--- config.mk ---
export PLATFORM = asap7
export DESIGN_NAME = multi_input_capture
export DESIGN_NICKNAME = d
export VERILOG_FILES = /design/src/rtl/multi_input_capture.sv
export SDC_FILE = /design/constraint.sdc
export NUM_CORES = 1
export LEC_CHECK = 0
export ABC_AREA = 1
export BUFFER_PORTS_ARGS = -buffer_cell BUFx4_ASAP7_75t_R
export CORE_MARGIN = 0.75
export CORE_UTILIZATION = 40
export CORNER = BC
export CTS_CLUSTER_SIZE = 28
export DETAILED_ROUTE_END_ITERATION = 12
export GPL_TIMING_DRIVEN = 0
export SETUP_SLACK_MARGIN = 50.0
export SYNTH_ARGS = -nofsm -noshare
export SYNTH_HDL_FRONTEND = slang
export SYNTH_SLANG_ARGS = --single-unit
--- constraint.sdc ---
# times in ps, capacitances in fF
create_clock -name clk -period 190 [get_ports clk]
set_input_delay 38 -clock clk [delete_from_list [all_inputs] [get_ports clk]]
set_output_delay 38 -clock clk [all_outputs]
set_load 5 [all_outputs]
--- src/rtl/multi_input_capture.sv ---
// rtl/multi_input_capture.sv - multi-channel input capture timer with shared timebase
//
// Purpose:
//   A free-running CW-bit timebase shared by CH capture channels. Each channel
//   synchronizes its asynchronous input and detects rising, falling or both
//   edges. On a qualified edge it latches the timebase into its capture
//   register and raises a pending flag. A capture that arrives while the
//   pending flag is still set raises an overrun flag.
//
// Ports:
//   clk       - single clock, rising-edge
//   rst       - synchronous active-low reset
//   en        - timebase count enable and capture enable
//   sig       - [CH-1:0] asynchronous capture inputs
//   edge_sel  - [2*CH-1:0] per-channel mode: 00 off, 01 rise, 10 fall, 11 both
//   clr_val   - [CH-1:0] per-channel clear of the capture register
//   clr_flag  - [CH-1:0] per-channel clear of int_flag / ovf_flag
//   count     - [CW-1:0] timebase value
//   val       - [CH*CW-1:0] capture registers, channel i at [i*CW +: CW]
//   int_flag  - [CH-1:0] capture pending
//   ovf_flag  - [CH-1:0] capture overrun
//   irq       - registered OR of all int_flag and ovf_flag bits

module multi_input_capture #(
  parameter int CH = 4,
  parameter int CW = 16
) (
  input  logic             clk,
  input  logic             rst,
  input  logic             en,
  input  logic [CH-1:0]    sig,
  input  logic [2*CH-1:0]  edge_sel,
  input  logic [CH-1:0]    clr_val,
  input  logic [CH-1:0]    clr_flag,
  output logic [CW-1:0]    count,
  output logic [CH*CW-1:0] val,
  output logic [CH-1:0]    int_flag,
  output logic [CH-1:0]    ovf_flag,
  output logic             irq
);

  // synchronizer, history and registered edge qualifier
  logic [CH-1:0] sync1;
  logic [CH-1:0] sync2;
  logic [CH-1:0] hist;
  logic [CH-1:0] edge_q;

  // counts clocks since reset release; edges are ignored until it saturates
  logic [1:0]    arm;
  logic          armed;

  logic [CW-1:0] cnt_r;
  logic [CW-1:0] val_r [CH];
  logic [CH-1:0] int_r;
  logic [CH-1:0] ovf_r;
  logic          irq_r;

  logic [CH-1:0] det;
  logic [CH-1:0] cap;

  assign armed = (arm == 2'd3);

  // Edge detection compares the synchronized level with the history flop.
  // The result is registered into edge_q, so the capture happens one cycle
  // later using the timebase value present in that capture cycle. This
  // gives three clocks from the first sampling edge to the register update.
  always_comb begin
    det = '0;
    cap = '0;
    for (int i = 0; i < CH; i++) begin
      det[i] = (edge_sel[2*i]   &  sync2[i] & ~hist[i]) |
               (edge_sel[2*i+1] & ~sync2[i] &  hist[i]);
      cap[i] = edge_q[i] & en;
    end
  end

  always_ff @(posedge clk) begin
    if (!rst) begin
      sync1  <= '0;
      sync2  <= '0;
      hist   <= '0;
      edge_q <= '0;
      arm    <= 2'd0;
      cnt_r  <= '0;
      int_r  <= '0;
      ovf_r  <= '0;
      irq_r  <= 1'b0;
      for (int i = 0; i < CH; i++) begin
        val_r[i] <= '0;
      end
    end else begin
      // the input pipeline keeps tracking sig even while en=0, so a level
      // change during a disabled window is absorbed rather than replayed
      sync1 <= sig;
      sync2 <= sync1;
      hist  <= sync2;

      if (!armed) begin
        arm <= arm + 2'd1;
      end

      edge_q <= det & {CH{armed & en}};

      if (en) begin
        cnt_r <= cnt_r + CW'(1);
      end

      for (int i = 0; i < CH; i++) begin
        if (cap[i]) begin
          // capture wins over a coincident flag clear; overrun only when a
          // pending capture was not being acknowledged in the same cycle
          int_r[i] <= 1'b1;
          ovf_r[i] <= int_r[i] & ~clr_flag[i];
        end else if (clr_flag[i]) begin
          int_r[i] <= 1'b0;
          ovf_r[i] <= 1'b0;
        end

        // a value clear overrides the timestamp but not the flag effects
        if (clr_val[i]) begin
          val_r[i] <= '0;
        end else if (cap[i]) begin
          val_r[i] <= cnt_r;
        end
      end

      irq_r <= (|int_r) | (|ovf_r);
    end
  end

  assign count    = cnt_r;
  assign int_flag = int_r;
  assign ovf_flag = ovf_r;
  assign irq      = irq_r;

  for (genvar g = 0; g < CH; g++) begin : g_val
    assign val[g*CW +: CW] = val_r[g];
  end

endmodule

--- asap7_excerpts/config.mk ---
# Excerpt of asap7/config.mk
# A value set with ?= is a default, which the design's own settings replace.
export DONT_USE_CELLS          = *x1p*_ASAP7* *xp*_ASAP7*
export DONT_USE_CELLS          += SDF* ICG*
export IO_PLACER_H             ?= M4
export IO_PLACER_V             ?= M5
export PLACE_DENSITY ?= 0.60
export MIN_ROUTING_LAYER       ?= M2
export MIN_CLK_ROUTING_LAYER   ?= M4
export MAX_ROUTING_LAYER       ?= M7
--- asap7_excerpts/tech.lef ---
# Excerpt of asap7/lef/asap7_tech_1x_201209.lef
LAYER M1
  TYPE ROUTING ;
  DIRECTION VERTICAL ;
  PITCH 0.036 ;
  WIDTH 0.018 ;
END M1
LAYER M2
  TYPE ROUTING ;
  DIRECTION HORIZONTAL ;
  WIDTH 0.018 ;
  PITCH 0.045 0.036 ;
END M2
LAYER M3
  TYPE ROUTING ;
  DIRECTION VERTICAL ;
  PITCH 0.036 ;
  WIDTH 0.018 ;
END M3
LAYER M4
  TYPE ROUTING ;
  DIRECTION HORIZONTAL ;
  PITCH 0.048 ;
  WIDTH 0.024 ;
END M4
LAYER M5
  TYPE ROUTING ;
  DIRECTION VERTICAL ;
  PITCH 0.048 ;
  WIDTH 0.024 ;
END M5
LAYER M6
  TYPE ROUTING ;
  DIRECTION HORIZONTAL ;
  PITCH 0.064 ;
  WIDTH 0.032 ;
END M6
LAYER M7
  TYPE ROUTING ;
  DIRECTION VERTICAL ;
  PITCH 0.064 ;
  WIDTH 0.032 ;
  TYPE ROUTING ;
  DIRECTION VERTICAL ;
END M7
# Excerpt of asap7/lef/asap7sc7p5t_28_R_1x_220121a.lef
SITE asap7sc7p5t
  CLASS CORE ;
  SIZE 0.054 BY 0.270 ;
END asap7sc7p5t
--- asap7_excerpts/setRC.tcl ---
# Excerpt of asap7/setRC.tcl
# kohm/um and fF/um, for estimates until the routed wires are extracted.
set_layer_rc -layer M2 -resistance 4.62311E-02 -capacitance 1.84542E-01
set_layer_rc -layer M3 -resistance 3.63251E-02 -capacitance 1.53955E-01
set_layer_rc -layer M4 -resistance 2.03083E-02 -capacitance 1.89434E-01
set_layer_rc -layer M5 -resistance 1.93005E-02 -capacitance 1.71593E-01
set_layer_rc -layer M6 -resistance 1.18619E-02 -capacitance 1.76146E-01
set_layer_rc -layer M7 -resistance 1.25311E-02 -capacitance 1.47030E-01
set_wire_rc -signal -resistance 3.23151E-02 -capacitance 1.73323E-01
set_wire_rc -clock -resistance 5.13971E-02 -capacitance 1.44549E-01
--- asap7_excerpts/cells.lib ---
/* Parts of the Liberty data used for synthesis and timing (excerpt, values as in the source). It
   holds, for a selection of cell families, the type with the most instances after synthesis of run
   1. It also covers part of the worst setup path after synthesis of run 1. Some of that path's arcs
   have their delay table, with only the index points near the path's slews and loads. Where several
   tables fit an arc's edges, the slowest sets its delay; tables that set no delay on this path are
   left out. The other tables are samples, cut to their first index points. All files have the units
   and conditions of the first. Other cells, attributes and tables are omitted. */
/* asap7/lib/NLDM/asap7sc7p5t_AO_RVT_FF_nldm_211120.lib.gz */
library (asap7sc7p5t_AO_RVT_FF_nldm_211120) {
  delay_model : table_lookup;
  capacitive_load_unit (1,ff);
  leakage_power_unit : "1pW";
  time_unit : "1ps";
  voltage_unit : "1V";
  nom_temperature : 0;
  nom_voltage : 0.77;
  operating_conditions (PVT_0P77V_0C) {
    process : 1;
    temperature : 0;
    voltage : 0.77;
  }
  lu_table_template (delay_template_7x7_x1) {
    variable_1 : input_net_transition;
    variable_2 : total_output_net_capacitance;
  }
  cell (AO22x2_ASAP7_75t_R) {
    area : 0.1458;
    leakage_power () {
      value : 123.291;
    }
    pin (Y) {
      direction : output;
      function : "(A1 * A2) + (B1 * B2)";
    }
    pin (A1) {
      direction : input;
      capacitance : 0.572704;
      rise_capacitance : 0.572704;
      fall_capacitance : 0.572347;
    }
    pin (A2) {
      direction : input;
      capacitance : 0.622443;
      rise_capacitance : 0.615006;
      fall_capacitance : 0.622443;
    }
    pin (B1) {
      direction : input;
      capacitance : 0.609381;
      rise_capacitance : 0.609381;
      fall_capacitance : 0.601837;
    }
    pin (B2) {
      direction : input;
      capacitance : 0.648766;
      rise_capacitance : 0.648766;
      fall_capacitance : 0.64873;
    }
  }
  cell (AOI21x1_ASAP7_75t_R) {
    area : 0.11664;
    pin (Y) {
      direction : output;
      function : "(!A1 * !B) + (!A2 * !B)";
      timing () {
        related_pin : "B";
        timing_sense : negative_unate;
        timing_type : combinational;
        when : "(A1 * !A2)";
        cell_rise (delay_template_7x7_x1) {
          index_1 ("10, 20, 40");
          index_2 ("0.36, 0.72");
          values ( \
            "8.05003, 9.04459", \
            "10.1169, 11.4443", \
            "12.9424, 14.6526" \
          );
        }
      }
    }
    pin (A1) {
      direction : input;
      capacitance : 1.23979;
      rise_capacitance : 1.22328;
      fall_capacitance : 1.23979;
    }
    pin (A2) {
      direction : input;
      capacitance : 1.08977;
      rise_capacitance : 1.08884;
      fall_capacitance : 1.08977;
    }
    pin (B) {
      direction : input;
      capacitance : 1.24162;
      rise_capacitance : 1.24162;
      fall_capacitance : 1.23913;
    }
  }
}
/* asap7/lib/NLDM/asap7sc7p5t_INVBUF_RVT_FF_nldm_220122.lib.gz */
library (asap7sc7p5t_INVBUF_RVT_FF_nldm_211120) {
  cell (INVx1_ASAP7_75t_R) {
    area : 0.04374;
    leakage_power () {
      value : 32.6162;
    }
    pin (Y) {
      direction : output;
      function : "!A";
    }
    pin (A) {
      direction : input;
      capacitance : 0.683716;
      rise_capacitance : 0.683678;
      fall_capacitance : 0.683716;
    }
  }
}
/* asap7/lib/NLDM/asap7sc7p5t_OA_RVT_FF_nldm_211120.lib.gz */
library (asap7sc7p5t_OA_RVT_FF_nldm_211120) {
  lu_table_template (delay_template_7x7_x1) {
    variable_1 : input_net_transition;
    variable_2 : total_output_net_capacitance;
  }
  cell (OAI21x1_ASAP7_75t_R) {
    area : 0.11664;
    pin (Y) {
      direction : output;
      function : "(!A1 * !A2) + (!B)";
      timing () {
        related_pin : "A2";
        timing_sense : negative_unate;
        timing_type : combinational;
        cell_fall (delay_template_7x7_x1) {
          index_1 ("10, 20, 40, 80");
          index_2 ("0.72, 1.44, 2.88");
          values ( \
            "7.03989, 8.62288, 11.5487", \
            "8.36556, 10.1542, 13.3661", \
            "10.1684, 12.3779, 16.1787", \
            "12.2802, 15.118, 19.957" \
          );
        }
      }
    }
    pin (A1) {
      direction : input;
      capacitance : 1.23921;
      rise_capacitance : 1.23921;
      fall_capacitance : 1.22492;
    }
    pin (A2) {
      direction : input;
      capacitance : 1.07892;
      rise_capacitance : 1.07761;
      fall_capacitance : 1.07892;
    }
    pin (B) {
      direction : input;
      capacitance : 1.37889;
      rise_capacitance : 1.37827;
      fall_capacitance : 1.37889;
    }
  }
}
/* asap7/lib/NLDM/asap7sc7p5t_SIMPLE_RVT_FF_nldm_211120.lib.gz */
library (asap7sc7p5t_SIMPLE_RVT_FF_nldm_250407) {
  lu_table_template (delay_template_7x7) {
    variable_1 : input_net_transition;
    variable_2 : total_output_net_capacitance;
  }
  cell (NAND2x1_ASAP7_75t_R) {
    area : 0.08748;
    cell_leakage_power : 73.0228;
    leakage_power () {
      value : 73.0228;
    }
    pin (Y) {
      direction : output;
      function : "(!A) + (!B)";
      timing () {
        related_pin : "A";
        timing_sense : negative_unate;
        timing_type : combinational;
        cell_rise (delay_template_7x7) {
          index_1 ("10, 20, 40");
          index_2 ("1.44, 2.88, 5.76");
          values ( \
            "11.4082, 15.3268, 23.0008", \
            "14.6909, 18.764, 26.4519", \
            "19.5726, 24.8797, 33.49" \
          );
        }
      }
    }
    pin (A) {
      direction : input;
      capacitance : 1.07898;
      rise_capacitance : 1.07898;
      fall_capacitance : 1.04531;
    }
    pin (B) {
      direction : input;
      capacitance : 1.08055;
      rise_capacitance : 1.07894;
      fall_capacitance : 1.08055;
    }
  }
  cell (NOR2x1_ASAP7_75t_R) {
    area : 0.08748;
    cell_leakage_power : 45.8729;
    leakage_power () {
      value : 45.8729;
    }
    pin (Y) {
      direction : output;
      function : "(!A * !B)";
      timing () {
        related_pin : "A";
        timing_sense : negative_unate;
        timing_type : combinational;
        cell_fall (delay_template_7x7) {
          index_1 ("20, 40");
          index_2 ("1.44, 2.88, 5.76");
          values ( \
            "13.0528, 16.8839, 23.7075", \
            "16.8677, 21.8466, 29.9675" \
          );
        }
      }
    }
    pin (A) {
      direction : input;
      capacitance : 1.08944;
      rise_capacitance : 1.05275;
      fall_capacitance : 1.08944;
    }
    pin (B) {
      direction : input;
      capacitance : 1.10419;
      rise_capacitance : 1.10419;
      fall_capacitance : 1.10223;
    }
  }
  cell (NOR2x2_ASAP7_75t_R) {
    area : 0.1458;
    pin (Y) {
      direction : output;
      function : "(!A * !B)";
      timing () {
        related_pin : "B";
        timing_sense : negative_unate;
        timing_type : combinational;
        cell_fall (delay_template_7x7) {
          index_1 ("20, 40, 80");
          index_2 ("1.44, 2.88, 5.76");
          values ( \
            "8.93499, 11.553, 15.7468", \
            "11.2469, 14.6501, 20.1329", \
            "14.3224, 18.793, 26.023" \
          );
        }
      }
    }
    pin (A) {
      direction : input;
      capacitance : 2.10831;
      rise_capacitance : 2.03878;
      fall_capacitance : 2.10831;
    }
    pin (B) {
      direction : input;
      capacitance : 2.22658;
      rise_capacitance : 2.22658;
      fall_capacitance : 2.22236;
    }
  }
}
/* asap7/lib/NLDM/asap7sc7p5t_SEQ_RVT_FF_nldm_220123.lib */
library (asap7sc7p5t_SEQ_RVT_FF_nldm_220123) {
  lu_table_template (delay_template_7x7) {
    variable_1 : input_net_transition;
    variable_2 : total_output_net_capacitance;
  }
  power_lut_template (passive_power_template_7x1) {
    variable_1 : input_transition_time;
  }
  cell (DFFHQNx1_ASAP7_75t_R) {
    area : 0.2916;
    leakage_power () {
      value : 150.698;
    }
    pin (QN) {
      direction : output;
      function : "IQN";
      timing () {
        related_pin : "CLK";
        timing_sense : non_unate;
        timing_type : rising_edge;
        cell_rise (delay_template_7x7) {
          index_1 ("5, 10");
          index_2 ("2.88, 5.76");
          values ( \
            "42.5329, 51.6495", \
            "44.0722, 53.2093" \
          );
        }
      }
    }
    pin (CLK) {
      direction : input;
      capacitance : 0.52201;
      rise_capacitance : 0.517449;
      fall_capacitance : 0.52201;
      internal_power () {
        when : "(!D * !QN)";
        fall_power (passive_power_template_7x1) {
          index_1 ("5, 10");
          values ( \
            "0.729938, 0.724046" \
          );
        }
      }
    }
    pin (D) {
      direction : input;
      capacitance : 0.62135;
      rise_capacitance : 0.62135;
      fall_capacitance : 0.619256;
    }
    ff (IQN,IQNN) {
      clocked_on : "CLK";
      next_state : "!D";
    }
  }
}
The excerpt's cells in the synthesized netlist of run 1
{ "synth_cells_by_type": {"columns": ["lib_cell", "n", "total_area_um2"], "rows": [
  ["DFFHQNx1", 107, 31.201],
  ["INVx1", 101, 4.418],
  ["AO22x2", 40, 5.832],
  ["NOR2x1", 32, 2.799],
  ["NAND2x1", 17, 1.487],
  ["AOI21x1", 10, 1.166],
  ["NOR2x2", 8, 1.166],
  ["OAI21x1", 7, 0.816],
  ["types not in the excerpt (19)", 118, 12.437],
  ["all cells", 440, 61.323]
]} }

Cell delays on the worst setup path before layout of run 1
No wires, ideal clock.
{ "synth_path_start": {"path_type": "register to register", "launch_clk_at_ps": 0.0} }
{ "synth_path_arcs": {"columns": ["lib_cell", "arc", "edges", "in_slew_ps", "fanout", "load_cap_fF", "arc_delay_ps"], "rows": [
  ["DFFHQNx1", "CLK to QN", "rise to rise", 0.0, 5, 4.85, 47.2],
  ["NOR2x1", "A to Y", "rise to fall", 36.9, 3, 2.76, 20.7],
  ["NAND2x1", "A to Y", "fall to rise", 24.1, 1, 2.23, 18.1],
  ["NOR2x2", "B to Y", "rise to fall", 21.7, 7, 5.29, 15.4],
  ["NAND2x1", "A to Y", "fall to rise", 21.0, 2, 2.17, 17.0],
  ["OAI21x1", "A2 to Y", "rise to fall", 20.6, 1, 1.24, 9.7],
  ["AOI21x1", "B to Y", "fall to rise", 15.2, 1, 0.62, 10.0]
]} }
{ "synth_path_end": {"arrival_ps": 138.1, "required_ps": 175.3, "setup_slack_ps": 37.3} }

==> impl_metrics.py, run 1 <==
metrics = {
    "pwr": {
        "powerDensity_nw_per_um2": 16400,
        "pwr-share-comb_pct": 5.7,
        "clkPwrFrac_pct": 38.6,
        "sw_frac_of_total_pct": 23.3,
        "finalPower_mw": 1.53,
        "sequentialPowerShare_pct": 55.7,
        "switching_power_uw": 358,
        "p_leak_nw": 74.4,
        "vdd_drop_max_mv": 6.02,
        "p_int_mw": 1.18,
    },
    "route": {
        "drcViolationCount": 0,
        "drt-total-wl_um": 1370,
        "vias": 4588,
        "wire_per_inst_um": 1.79,
        "drt-pass1-iter-count": 3,
        "drt_iter0_markers": 32,
        "final_antenna_net_count": 0,
        "vias_per_cell": 6.01,
    },
    "clocking": {
        "clockBufferDepth": 2,
        "cts-root-buf": "BUFx4",
        "cts_buffers": 9,
        "htree_levels": 3,
        "path_clk_slew_ps": 23,
        "clk-insertion-delay-late_ps": 51,
        "tritoncts": "built",
        "cts.sinks": 107,
    },
    "logic_synthesis": {
        "synth_seq_cells": 107,
        "yosys_warnings": 1,
        "synth_cell_types": 27,
        "synth_cells": 440,
        "ys_seq_area_share_pct": 50.9,
        "synth_nets": 463,
        "ys.flop_type": "DFFHQNx1",
        "yosysTopAreaCell": "DFFHQNx1",
        "synthArstFlopShare_pct": 0,
        "yosys.area.top_type_share_pct": 50.9,
        "syn_area_um2": 61.3,
        "avgSynthCellArea_um2": 0.139,
        "synth_area_leaders": "DFFHQNx1, AO22x2, INVx1",
    },
    "placement": {
        "dp.cells": 639,
        "dp_hpwl_um": 941,
        "place_area_um2": 76.0,
        "port_buffers": 109,
        "gp_congestion": 0.554,
    },
    "setup_path": {
        "crit_path_end_kind": "output pin",
        "cp.required_ps": 152,
        "cp.arrival_ps": 126,
        "cp-start-kind": "flop",
        "cp_max_fo": 5,
        "critPathKind": "flop to output pin",
        "r2r_slack_ps": 35,
    },
    "floorplanning": {
        "die_width_um": 13.9,
        "coreArea_um2": 150,
        "start_util_pct": 40.8,
        "pin_count": 112,
        "rows": 45,
        "dieArea_um2": 193,
        "die_y_um": 13.9,
    },
    "sta": {
        "rsz0062_at_grt": "yes",
        "setup-tns-final_ps": 0,
        "finalHoldViolCount": 0,
        "fin_crit_sh_pct": 86.3,
        "drv_slew": 0,
        "setup_violations": 0,
        "period_needed_ps": 164,
        "slew_headroom_pct": 87.2,
        "fin_skew_ps": 4.02,
        "fmax_mhz": 6100,
        "tightest_slew_ps": 41.0,
    },
    "finish": {
        "layout.nets": 692,
        "layout_common_cells": "BUFx3, DFFHQNx1, BUFx6f",
        "final_util_pct": 62.3,
        "final_common_cell": "BUFx3",
        "instances_no_fill": 764,
        "final_area_um2": 93.6,
        "drive_above_1_share_pct": 61.9,
        "syn2layout_area_growth_pct": 52.6,
        "n_antenna_cell": 0,
    },
    "grt": {
        "grt_max_degree": 19,
        "grt_overflow": 0,
        "grt_pass1_wl_um": 2120,
        "grt_pass1_vias": 4359,
        "grt_usage_pct": 8.76,
    },
    "status": {
        "status": "finished, final reports clean",
    },
    "run": {
        "drv_cap": 0,
    },
    "hold_path": {
        "hp-class": "input port to flop",
    },
}
-- metal layers --
metal | up-vias | routed length, µm | global-route usage [%]
M4 | 77 | 95 | 2.25
M6 | 0 | 0 | 0
M2 | 2451 | 547 | 19.2
M5 | 0 | 60 | 3.62
M1 | 1856 | - | -
M7 | - | 0 | 0
M3 | 204 | 662 | 17.6
-- critical path: stages, from the launching register on --
cell and delay [ps]:
DFFHQNx1 43, INVx2 14, BUFx6f 17
-- cell type report --
cell class | count | area (µm²)
fill | 756 | 56.6
tap | 90 | 2.62
clock buffer | 12 | 1.91
buffer | 16 | 1.98
sequential | 107 | 31.3
multi-input combinational | 204 | 24.3
clock inverter | 4 | 0.612
inverter | 113 | 6.30
timing repair buffer | 218 | 24.6
-- power by group through the flow --
| stage | clock [mW] | sequential (mW) | combinational [mW] |
|---|---|---|---|
| after floorplan | 0 | 0.889 | 0.0520 |
| after global placement | 0 | 0.889 | 0.0766 |
| after detailed placement | 0 | 0.889 | 0.0769 |
| after CTS | 0.600 | 0.854 | 0.0853 |
| after global routing | 0.621 | 0.855 | 0.0913 |
| final | 0.593 | 0.854 | 0.0877 |
-- sequential cells by signal, summed over array words and instances, names as in the netlist, 4 cells and up --
register,count
ovf_flag,4
val_r,64
edge_q,4
hist,4
int_flag,4
count,16
sync2,4
sync1,4
-- worst paths after layout --
check / end / cells after the start / startpoint
setup reg to reg: count[15]$_SDFFE_PN0P_ / 7 / count[0]$_SDFFE_PN0P_
hold reg to reg: sync2[0]$_SDFF_PN0_ / 1 / sync1[0]$_SDFF_PN0_
setup / recovery: count[15] / 2 / count[15]$_SDFFE_PN0P_
hold / removal: sync1[0]$_SDFF_PN0_ / 2 / sig[0]
-- cells by family after synthesis --
group                  synth area share, %
buffers and inverters                 11.5
DFF                                   50.9
and+or+nand+nor                       16.2
AOI/OAI and AO/OA                     21.5
-- metrics by stage --
stage,worst slack (ps),hold WS (ps)
after global placement,29.3,33.0
final,26.1,2.86
after detailed placement,28.7,33.1
after global routing,19.4,0.105
after floorplan,42.8,32.7
after CTS,23.5,0.982
-- synth_stat cells, types with 2 or more instances --
library cell / n
AND2x2: 14
AND3x1: 12
AND3x2: 8
AO21x1: 14
AO22x1: 24
AO22x2: 40
AOI211x1: 2
AOI21x1: 10
BUFx2: 3
BUFx3: 7
BUFx6f: 4
DFFHQNx1: 107
INVx1: 101
INVx2: 11
NAND2x1: 17
NAND3x1: 5
NOR2x1: 32
NOR2x2: 8
OA21x2: 5
OAI21x1: 7
OR4x1: 3
-- what timing repair did --
item,CTS,global route
pin swaps,13,11
hold buffers,0,3
setup buffers,72,34
gates resized for setup,237,24
endpoints found under the hold margin,0,3
endpoints found under the setup margin,100,110
No activity file was read; power rests on OpenSTA's default activity.
==> inputs of run 2 (changes only) <==
PLACE_DENSITY = 0.66   (was unset)
TNS_END_PERCENT = 5   (was unset)
clock period = 135 ps   (was 190 ps; I/O delays follow)
==> impl_metrics.py, run 2 (synthesized netlist as in run 1, its figures left out) <==
metrics = {
    "status": {
        "status": "finished with violations",
        "violations": "negative setup slack",
    },
    "clocking": {
        "clk-insertion-delay-late_ps": 50,
        "htree_levels": 3,
        "cts.sinks": 107,
        "cts_buffers": 9,
        "cts-root-buf": "BUFx4",
        "path_clk_slew_ps": 22,
        "tritoncts": "built",
        "clockBufferDepth": 2,
    },
    "pwr": {
        "p_int_mw": 1.46,
        "pwr-share-comb_pct": 6.6,
        "vdd_drop_max_mv": 6.40,
        "finalPower_mw": 1.93,
        "powerDensity_nw_per_um2": 22200,
        "switching_power_uw": 464,
        "clkPwrFrac_pct": 31.1,
        "sequentialPowerShare_pct": 62.3,
        "p_leak_nw": 66.0,
        "sw_frac_of_total_pct": 24.1,
    },
    "finish": {
        "multi_input_area_um2": 24.1,
        "largest_reg_flops": 64,
        "final_common_cell": "DFFHQNx1",
        "layout.nets": 628,
        "n_fill_cell": 733,
        "n_antenna_cell": 0,
        "regArea_um2": 31.3,
        "drive_above_1_share_pct": 58.8,
        "syn2layout_area_growth_pct": 41.4,
        "layout_common_cells": "DFFHQNx1, BUFx6f, INVx2",
        "regMostFlops": "val_r",
    },
    "setup_path": {
        "crit_buf_inv": 1,
        "crit_top_cell": "NOR2x2",
        "critPathKind": "flop to flop",
        "cp.required_ps": 176,
        "path_cells": "BUFx6f -> NOR2x2 -> NAND2x2 -> NOR2x2 -> NAND3x1 -> AND2x2 -> NOR2x1",
        "cp_max_fo": 4,
        "crit_path_end_kind": "flop",
        "crit_slowest_cell": "DFFHQNx2",
        "cp.arrival_ps": 198,
        "cp-start-kind": "flop",
        "critical-path-max-stage-delay_ps": 50,
        "critPathTopFamily": "simple AND/OR/NAND/NOR gates",
    },
    "sta": {
        "fin_crit_sh_pct": 116,
        "rsz0062_at_grt": "yes",
        "fmax_mhz": 6400,
        "drv_slew": 0,
        "setup_violations": 124,
        "setup-tns-final_ps": -925,
        "tightest_slew_ps": 40.0,
        "slew_headroom_pct": 87.5,
        "period_needed_ps": 156,
        "whs_ps": 3.63,
        "finalHoldViolCount": 0,
        "fin_ws_ps": -21.2,
        "fin_skew_ps": 3.67,
    },
    "route": {
        "final_antenna_net_count": 0,
        "vias": 4267,
        "drt_iter0_markers": 31,
        "wire_per_inst_um": 1.82,
        "drcViolationCount": 0,
        "drt-pass1-iter-count": 4,
        "vias_per_cell": 6.10,
        "drt-total-wl_um": 1270,
    },
    "floorplanning": {
        "rows": 45,
        "coreArea_um2": 150,
        "dieArea_um2": 193,
        "pin_count": 112,
        "start_util_pct": 40.8,
        "die_y_um": 13.9,
        "die_width_um": 13.9,
    },
    "placement": {
        "port_buffers": 109,
        "gp_congestion": 0.563,
        "dp_hpwl_um": 931,
    },
    "grt": {
        "grt_usage_pct": 8.23,
        "grt_overflow": 0,
        "grt_pass1_wl_um": 1990,
        "grt_max_degree": 17,
        "grt_pass1_vias": 4059,
    },
    "run": {
        "drv_cap": 0,
    },
    "hold_path": {
        "hp-class": "input port to flop",
    },
}
-- run 2: final cells by class --
| cell class | count | area share (%) |
|---|---|---|
| timing repair buffer | 154 | 21.8 |
| clock buffer | 11 | 1.28 |
| inverter | 113 | 7.38 |
| tap | 90 | 3.03 |
| sequential | 107 | 36.1 |
| multi-input combinational | 204 | 27.8 |
| clock inverter | 4 | 0.370 |
| buffer | 16 | 2.22 |
-- run 2: worst min-delay path: cells and delay by family --
family / cells / cell delay, ps
compound gates: 1 / 6
buf+inv: 1 / 15
simple gates: 2 / 18
-- run 2: routing by layer --
metal	wire length (µm)	GRT usage, %	vias to the layer above	share of wire, %
M5	55	3.36	0	4.3
M7	0	0	-	0
M1	-	-	1727	-
M6	0	0	0	0
M2	515	17.9	2259	40
M3	611	16.2	207	48
M4	89	2.82	74	7.0
-- run 2: timing repair --
item	in CTS	in global routing
hold buffers	10	0
setup buffers	31	4
pin swaps	32	26
setup endpoints to repair	182	182
endpoints found under the hold margin	12	0
resized for setup	253	24
-- run 2: through the flow --
| stage | cell area [µm²] | std cells | util, % | setup slack (ps) |
|---|---|---|---|---|
| finish | 86.7 | 699 | 57.7 | -21.2 |
| global route | 86.7 | 699 | 57.7 | -26.6 |
| CTS | 85.9 | 695 | 57.2 | -19.8 |
| floorplan | 61.6 | 440 | - | -11.9 |
| detailed placement | 75.3 | 639 | 50.2 | -18.4 |
| global placement | 75.3 | 639 | 50.2 | -18.9 |
-- run 2: final timing paths --
kind	end	slack, ps	from	cells past startpoint
max	count[15]$_SDFFE_PN0P_	-21	count[0]$_SDFFE_PN0P_	7
min	edge_q[0]$_SDFF_PN0_	4	edge_sel[1]	4
max reg2reg	count[15]$_SDFFE_PN0P_	-21	count[0]$_SDFFE_PN0P_	7
min reg2reg	sync2[3]$_SDFF_PN0_	32	sync1[3]$_SDFF_PN0_	1
-- run 2: power groups by stage --
stage	sequential [mW]	combinational, mW	clock, mW
detailed placement	1.25	0.104	0
global placement	1.25	0.103	0
global route	1.20	0.132	0.636
floorplan	1.25	0.0693	0
finish	1.20	0.127	0.599
CTS	1.20	0.125	0.606
